==> src/rtl/sha_core_job_loader.sv <==
// Assembles an 11-word mining job (midstate a..h, tail w1..w3) into a shadow buffer and
// hands it to a SHA core with a one-cycle newblock pulse. Build option: LOADER_BYTESWAP_EN.
module sha_core_job_loader #(
  parameter int COUNT_W      = 8,
  parameter bit ABORT_ON_NEW = 1'b0
) (
  input  logic               clk,
  input  logic               rst,
  input  logic               in_valid,
  output logic               in_ready,
  input  logic [31:0]        in_word,
  input  logic               in_last,
  input  logic               core_done,
  output logic               out_valid,
  output logic               out_newblock,
  output logic [255:0]       out_hashstate,
  output logic [31:0]        out_w1,
  output logic [31:0]        out_w2,
  output logic [31:0]        out_w3,
  output logic               busy,
  output logic               frame_err,
  output logic [COUNT_W-1:0] jobs_issued
);

  // state    | meaning
  // ST_IDLE  | no job presented to the core; waits for a full shadow
  // ST_ISSUE | first cycle of a new job, newblock asserted
  // ST_RUN   | core working on the active job, waits for core_done
  typedef enum logic [1:0] {
    ST_IDLE  = 2'd0,
    ST_ISSUE = 2'd1,
    ST_RUN   = 2'd2
  } state_t;

  state_t r_state;
  state_t w_state_nxt;

  logic [3:0]         r_cnt;
  logic [31:0]        r_shadow [11];
  logic               r_shadow_full;
  logic               r_in_ready;
  logic               r_frame_err;
  logic [255:0]       r_hash;
  logic [31:0]        r_w1;
  logic [31:0]        r_w2;
  logic [31:0]        r_w3;
  logic [COUNT_W-1:0] r_jobs;

  logic        w_hs;
  logic        w_word_end;
  logic        w_bad;
  logic        w_good_last;
  logic        w_load;
  logic [31:0] w_word;

`ifdef LOADER_BYTESWAP_EN
  assign w_word = {in_word[7:0], in_word[15:8], in_word[23:16], in_word[31:24]};
`else
  assign w_word = in_word;
`endif

  assign w_hs        = in_valid & r_in_ready;
  assign w_word_end  = (r_cnt == 4'd10);
  assign w_bad       = w_hs & (in_last != w_word_end);
  assign w_good_last = w_hs & in_last & w_word_end;

  // Framing: a bad word is dropped and the partial job is abandoned by rewinding the count.
  always_ff @(posedge clk) begin
    if (rst) begin
      r_cnt         <= 4'd0;
      r_shadow_full <= 1'b0;
      r_in_ready    <= 1'b1;
      r_frame_err   <= 1'b0;
    end else begin
      r_frame_err <= w_bad;
      if (w_hs) begin
        if (w_bad || w_word_end) begin
          r_cnt <= 4'd0;
        end else begin
          r_cnt <= r_cnt + 4'd1;
        end
      end
      if (w_good_last) begin
        r_shadow_full <= 1'b1;
        r_in_ready    <= 1'b0;
      end else if (w_load) begin
        r_shadow_full <= 1'b0;
        r_in_ready    <= 1'b1;
      end
    end
  end

  always_ff @(posedge clk) begin
    if (w_hs && !w_bad) begin
      r_shadow[r_cnt] <= w_word;
    end
  end

  always_ff @(posedge clk) begin
    if (rst) begin
      r_state <= ST_IDLE;
    end else begin
      r_state <= w_state_nxt;
    end
  end

  always_comb begin
    w_state_nxt = r_state;
    w_load      = 1'b0;
    case (r_state)
      ST_IDLE: begin
        if (r_shadow_full) begin
          w_load      = 1'b1;
          w_state_nxt = ST_ISSUE;
        end
      end
      ST_ISSUE: begin
        w_state_nxt = ST_RUN;
      end
      ST_RUN: begin
        if (r_shadow_full && (core_done || ABORT_ON_NEW)) begin
          w_load      = 1'b1;
          w_state_nxt = ST_ISSUE;
        end else if (core_done) begin
          w_state_nxt = ST_IDLE;
        end
      end
      default: begin
        w_state_nxt = ST_IDLE;
      end
    endcase
  end

  // Output data only moves on a transfer, so the last job stays visible in IDLE.
  always_ff @(posedge clk) begin
    if (rst) begin
      r_hash <= '0;
      r_w1   <= '0;
      r_w2   <= '0;
      r_w3   <= '0;
    end else if (w_load) begin
      r_hash <= {r_shadow[0], r_shadow[1], r_shadow[2], r_shadow[3],
                 r_shadow[4], r_shadow[5], r_shadow[6], r_shadow[7]};
      r_w1   <= r_shadow[8];
      r_w2   <= r_shadow[9];
      r_w3   <= r_shadow[10];
    end
  end

  always_ff @(posedge clk) begin
    if (rst) begin
      r_jobs <= '0;
    end else if (r_state == ST_ISSUE) begin
      r_jobs <= r_jobs + 1'b1;
    end
  end

  assign in_ready      = r_in_ready;
  assign out_valid     = (r_state != ST_IDLE);
  assign out_newblock  = (r_state == ST_ISSUE);
  assign busy          = (r_state != ST_IDLE);
  assign frame_err     = r_frame_err;
  assign out_hashstate = r_hash;
  assign out_w1        = r_w1;
  assign out_w2        = r_w2;
  assign out_w3        = r_w3;
  assign jobs_issued   = r_jobs;

endmodule

==> config.mk <==
export PLATFORM = asap7
export DESIGN_NAME = sha_core_job_loader
export DESIGN_NICKNAME = d
export VERILOG_FILES = /design/src/rtl/sha_core_job_loader.sv
export SDC_FILE = /design/constraint.sdc
export NUM_CORES = 1
export LEC_CHECK = 0
export BUFFER_PORTS_ARGS = -buffer_cell BUFx3_ASAP7_75t_R
export CORE_MARGIN = 1
export CORE_UTILIZATION = 50
export CORNER = TC
export DETAILED_ROUTE_END_ITERATION = 10
export PLACE_DENSITY_LB_ADDON = 0.1
export SETUP_SLACK_MARGIN = 5.0
export SYNTH_ARGS = -nofsm -noshare
export SYNTH_HDL_FRONTEND = slang
export SYNTH_SLANG_ARGS = --single-unit
==> constraint.sdc <==
# times in ps, capacitances in fF
create_clock -name clk -period 730 [get_ports clk]
set_clock_uncertainty 15 [all_clocks]
set_input_delay 109.5 -clock clk [delete_from_list [all_inputs] [get_ports clk]]
set_output_delay 109.5 -clock clk [all_outputs]
set_load 10 [all_outputs]
After elaboration in Yosys (flattened, before gate mapping)
Memories as Yosys holds them, arrays and structs flattened. A register that Yosys moved wholly into a read port is not among the register bits. Cells that the tools add are included.

Add/subtract/negate cells: 2. Equal/unequal tests: 6. Muxes and demuxes: 14. Bitwise logic cells: 4. Reductions and logical operators: 8.

Operator list (number): $add 8x1->8 const B (1); $mux 1 (8); $mux 2 (3); $pmux 2 s3 (1); $add 4x1->4 const B (1); $and 1x1->1 (4); $eq 4x4->1 const B (1); $mux 4 (1); $reduce_bool 2->1 (2); $ne 3x3->1 const B (1); $eq 2x1->1 const B (1); $eq 2x2->1 const B (1); $logic_and 1x1->1 (2); $logic_not 2->1 (1); $ne 2x2->1 const B (1); $pmux 1 s2 (1); $reduce_and 2->1 (1); $logic_not 1->1 (1); $logic_or 1x1->1 (1); $ne 1x1->1 (1).

Bits in registers: 17. Memory bits (writable): 352. Bits of input ports: 37. Output and inout port bits: 365. Logic and storage cells: 41. Memories kept: 1.

Memories: r_shadow (words 11, width 32, read ports 11, clocked after memory_dff 11, write ports 1, line 39) `logic [31:0] r_shadow [11];`.

Logic depth before layout (Yosys ltp)
Gate-level depths: netlist of run 1.

Word-level depth: 7. Mapped depth: 7.

Worst setup path after synthesis of run 1
No wires, ideal clock.

Path type: register to output. Start point: register r_state[1]. End point: output out_valid. Data arrival time: 182.4 ps. Data required time: 605.5 ps. Path slack: 423.1 ps. Cell stages (with the launch flop): 3. Buffers on the path: 1. Cell sequence: DFFHQNx1 NAND2x1 BUFx2.

Word-level cells in the longest chain between the ends: 1.

RTL lines: start: declaration (line 35) `state_t r_state;`; start signal: assignment (line 103) `r_state <= w_state_nxt;`; $reduce_bool 2->1; end: declaration (line 14) `output logic out_valid,`.

Every way passes these cells.

Worst setup path in the final report of run 1
Start point: register r_state[0]. End point: register r_hash[69], in the netlist out_hashstate[69] (read register of r_shadow).

Word-level cells in the longest chain between the ends: 2.

RTL lines: $eq 2x2->1 / $logic_not 2->1 (equally long branches) (line 110) `case (r_state)`; $pmux 1 s2 (*) (line 110); end: declaration (line 43) `logic [255:0] r_hash;`.

Mark *: on every way between the ends. The rest lies on a longest branch, timed or not. A chain may end at the register's enable or synchronous reset.

==> flow_summary.ini, run 1 <==
[run_status]
violations = max-slew violations
outcome = finished, violations left

[synthesis]
yosys-top-cells-area = DFFHQNx1 52%, OA211x2 10%, INVx1 6.5%
synth_nets = 3119
synth-main-ff-cell = DFFHQNx1
netlist.top_cell.by_area = DFFHQNx1
yosysSeqAreaShare_pct = 52.2
syn_inst = 3082
synth_compound_area_share_pct = 18.4
synthesis.area_sq_um = 403
async_reset_ff_share_pct = 0
synth-seq-cells = 721
syn_area_per_cell_sq_um = 0.131
synthXorXnorAreaFrac_pct = 0.279
synth_cell_types = 25
synth_comb_area_leader = compound AO/OA/AOI/OAI gates
synth_top_area_share_pct = 52.2
yosys.area_share.adder_pct = 0
ys_warn_count = 1
synth_simple_gate_area_share_pct = 17.0

[floorplanning]
die_area_sq_um = 923
row_count = 104
fp.dieH_microns = 30.4
coreArea_sq_um = 795
die_x_microns = 30.4
io_pins = 402
initial_utilization_pct = 50.7

[final_layout]
layout-drive-gt1-share_pct = 28.5
area_growth_pct = 9.88
final_nets = 3308
final_cells = 3561
antenna_cells = 0
mostFrequentLayoutCell = DFFHQNx1
fin_area_sq_um = 442
final_cell_mix = 719 x DFFHQNx1, 593 x INVx1, 416 x BUFx3, 352 x OA211x2, 293 x AO21x1

[clock_tree]
clk_pin_slew_worst_paths_ps = 16
cts_tree = done
cts_buffers = 39
cts_resized = 0
cts_setup_buffers = 0
clk_latency_ps = 95
cts_sinks = 721
postCtsHoldBufs = 0
h-tree-depth = 2
cts.path.max_buffers = 3
clock-root-buffer = BUFx8

[setup_path]
start_kind = flip-flop
cp_top_family = buffers and inverters
r2r_slack_ps = 210
r2r_start = r_state[0]
rr_worst_depth = 5
crit_buf_inv = 2
critPathMaxFanout = 165
crit_path_end_kind = flip-flop
path_cells = OAI21x1 > BUFx3 > BUFx10 > OR3x1 > OA211x2
crit_type = reg2reg
critPathArrivalTime_ps = 588
required_ps = 798
r2r_end = out_hashstate[69]
max_stage_delay_ps = 85
crit_path_top_delay_cell = DFFHQNx1

[drt]
drtIter0Drc = 753
via_per_inst = 7.84
drc_errors = 0
firstDrtPassIters = 4
antenna_left = 0
routedWlPerCell_microns = 2.82
routed_wl_mm = 10.1
vias = 27900

[grt]
grtUsagem4_pct = 3.67
m3_usage_pct = 24.6
busiest_layer = M2
grt_first_pass_wirelength_mm = 14.5
grt_pass1_vias = 23800
grtUsagem2_pct = 31.3
overflow = 0
grt_max_degree = 166
gr-usage-all-layers_pct = 12.6

[sta]
maxSlewHeadroom_pct = -2.90
worstMarginPinSlew_ps = 329
rsz0062_at_grt = false
fin_crit_ps = 520
clock.fmax_mhz = 1920
whs_ps = 14.2
tns_ps = 0
hold_viol = 0
slew_viol_final = 23
post-route-period-util_pct = 71.2
setup_violations = 0

[min_path]
hp-class = in2reg
min_to = r_shadow_full
min_path_cells = 2
hp-start = rst

[placement]
gp_congestion = 0.559
placed_cell_area_sq_um = 426
dp_hpwl_mm = 6.33
dp.cells = 3491
io_buffer_count = 401

[flow_run]
cap_violations = 0

[power]
leakage_nw = 468
irDropWorstVdd_uv = 2110
power.density_mw_per_mm2 = 5080
==> worst max path at each step <==
stage          startpoint                end  slack, ps  cells after the start
2_1_floorplan  r_state[1]          out_valid        423                      2
3_3_place_gp     r_cnt[2]     r_shadow[1][3]        248                      6
3_5_place_dp     r_cnt[2]    r_shadow[1][22]        242                      6
4_1_cts          r_cnt[2]    r_shadow[1][22]        240                      6
5_1_grt          r_cnt[2]    r_shadow[9][21]        219                      4
6_report       r_state[0]  out_hashstate[69]        210                      5
==> synthesized netlist by cell type, types with 17 or more instances <==
master / count
OA211x2: 352
OR4x1: 37
OR3x1: 259
AND3x1: 137
DFFHQNx1: 721
OA21x2: 65
AO21x1: 293
NAND2x1: 137
BUFx2: 211
BUFx6f: 17
NOR2x1: 131
AND4x1: 38
INVx1: 594
BUFx3: 37
==> layout make-up <==
| cell class | count | area (sq um) |
|---|---|---|
| Clock inverter | 3 | 0.467 |
| Timing Repair Buffer | 427 | 38.2 |
| Inverter | 595 | 26.1 |
| Multi-Input combinational cell | 1487 | 144 |
| Tap cell | 261 | 7.61 |
| Fill cell | 4061 | 352 |
| Sequential cell | 721 | 210 |
| Clock buffer | 67 | 16.1 |
==> worst reg2reg max path, stage by stage, from the launching register on <==
cell and delay [ps]:
DFFHQNx1 85, OAI21x1 33, BUFx3 59, BUFx10 118, OR3x1 160, OA211x2 39
==> per-stage QoR <==
step                      utilization (%)  worst slack, ps  power, mW
after floorplan                         -              423       1.41
after detailed placement             53.6              242       1.43
after global placement               53.6              248       1.43
after CTS                            55.7              240       2.25
final                                55.7              210       2.25
after global routing                 55.7              219       2.29
==> power by group <==
| group | switching [mW] | internal [mW] |
|---|---|---|
| Sequential | 0.0226 | 1.25 |
| Combinational | 0.0734 | 0.0475 |
| Clock | 0.402 | 0.456 |
==> state kept, by name, indices dropped and copies added (netlist names) <==
signal         cells
frame_err          1
in_ready           1
jobs_issued        8
out_hashstate    256
out_w1            32
out_w2            32
out_w3            32
r_cnt              4
r_shadow         352
r_shadow_full      1
r_state            2
==> per-layer routing <==
metal  vias up  routed length (microns)
M3        1955                     4660
M6           0                        3
M5           2                      258
M2       15200                     3930
M7           -                        0
M1       10400                        -
M4         304                     1210
==> cells by family after synthesis <==
family / count (synthesis)
compound gates: 715
xor+xnor: 7
buf+inv: 874
flops: 721
simple gates: 765
Note: power is estimated with default switching activity, not from simulation.
==> run 2, diff against run 1 <==
==> constraint.sdc (replaced) <==
# times in ps, capacitances in fF
create_clock -name clk -period 442 [get_ports clk]
set_clock_uncertainty 15 [all_clocks]
set_input_delay 66.3 -clock clk [delete_from_list [all_inputs] [get_ports clk]]
set_output_delay 66.3 -clock clk [all_outputs]
set_load 10 [all_outputs]
==> flow_summary.ini, run 2 (synthesis results as in run 1) <==
[grt]
grtUsagem4_pct = 3.50
busiest_layer = M2
overflow = 0
grt_pass1_vias = 24300
grtUsagem2_pct = 32.1
gr-usage-all-layers_pct = 12.7
grt_first_pass_wirelength_mm = 14.7
grt_max_degree = 226
m3_usage_pct = 24.1

[placement]
pre_cts_ws_ps = 89.9
gp_congestion = 0.562
dp_hpwl_mm = 6.41
io_buffer_count = 401
placed_cell_area_sq_um = 428
dp.cells = 3507

[setup_path]
crit_type = reg2reg
start_kind = flip-flop
critPathArrivalTime_ps = 528
startpoint = r_state[1]
r2r_start = r_state[1]
critPathMaxFanout = 116
crit_path_end_kind = flip-flop
required_ps = 513

[run_status]
outcome = finished, violations left
violations = max-slew violations, negative setup slack

[final_layout]
layout-drive-gt1-share_pct = 29.7
final_cells = 3603
fin_area_sq_um = 448
regMostFlops = r_shadow
area_growth_pct = 11.3
mostFrequentLayoutCell = DFFHQNx1
antenna_cells = 0
final_nets = 3351
largest_reg_flops = 352
post-route-util_pct = 56.4
nFillCells = 4080
final_cell_mix = 718 x DFFHQNx1, 593 x INVx1, 427 x BUFx3, 352 x OA211x2, 293 x AO21x1

[power]
irDropWorstVdd_uv = 4000
leakage_nw = 480
power.density_mw_per_mm2 = 8400

[sta]
post-route-period-util_pct = 103
worstMarginPinSlew_ps = 445
clock.fmax_mhz = 2190
setup_violations = 19
timing.final.ws_setup_ps = -14.5
hold_viol = 0
slew_viol_final = 110
whs_ps = 4.47
maxSlewHeadroom_pct = -39.0
rsz0062_at_grt = false
fin_crit_ps = 457

[clock_tree]
h-tree-depth = 2
cts_buffers = 39
cts.path.max_buffers = 3
cts_sinks = 721
clk_latency_ps = 97
cts_tree = done
clk_pin_slew_worst_paths_ps = 18
clock-root-buffer = BUFx8

[floorplanning]
row_count = 104
die_x_microns = 30.4
coreArea_sq_um = 795
die_area_sq_um = 923
io_pins = 402
fp.dieH_microns = 30.4
initial_utilization_pct = 50.7

[drt]
drc_errors = 0
routedWlPerCell_microns = 2.84
drtIter0Drc = 764
via_per_inst = 7.85
routed_wl_mm = 10.2
vias = 28300
antenna_left = 0
firstDrtPassIters = 6

[min_path]
hp-class = in2reg
hp-start = in_word[14]

[flow_run]
cap_violations = 0
run 2: worst paths after layout:
| check | cells after the start | slack [ps] | end |
|---|---|---|---|
| setup / recovery | 5 | -15 | out_hashstate[152] |
| hold / removal | 2 | 4 | r_shadow[4][14] |
| setup reg to reg | 5 | -15 | out_hashstate[152] |
| hold reg to reg | 2 | 50 | r_shadow[10][25] |
run 2: metrics by stage:
step | power, mW | setup TNS (ps)
after floorplan | 2.33 | 0
after global placement | 2.36 | 0
after detailed placement | 2.37 | 0
after CTS | 3.77 | 0
after global routing | 3.83 | 0
final | 3.76 | -169
run 2: repair_timing:
action / in CTS / in global routing
endpoints found under the hold margin: 41 / 5
hold buffers: 19 / 5
setup endpoints to repair: 0 / 18
gates resized for setup: 0 / 9
setup buffers: 0 / 2
run 2: routing by layer:
layer	wire length (microns)	part of all wire, %
M6	0	0
M3	4630	45
M4	1260	12
M7	0	0
M2	4010	39
M5	330	3.2
run 2: final cells by class:
class                      count  area, sq um  area share [%]
sequential                   721          210            46.9
multi-input combinational   1487          144            32.1
timing repair buffer         470         42.9            9.58
inverter                     595         26.1            5.82
clock buffer                  60         16.1            3.60
tap                          261         7.61            1.70
clock inverter                 9        0.948           0.212
run 2: worst max-delay path, cell delays in order, from the launching register on:
cell and delay (ps):
DFFHQNx1 71, OAI21x1 37, NOR2x2 28, BUFx24 35
BUFx24 46, OA211x2 88
run 2: report_power, final:
part	switching [mW]	internal (mW)
Sequential	0.0389	2.06
Clock	0.681	0.777
Combinational	0.124	0.0830
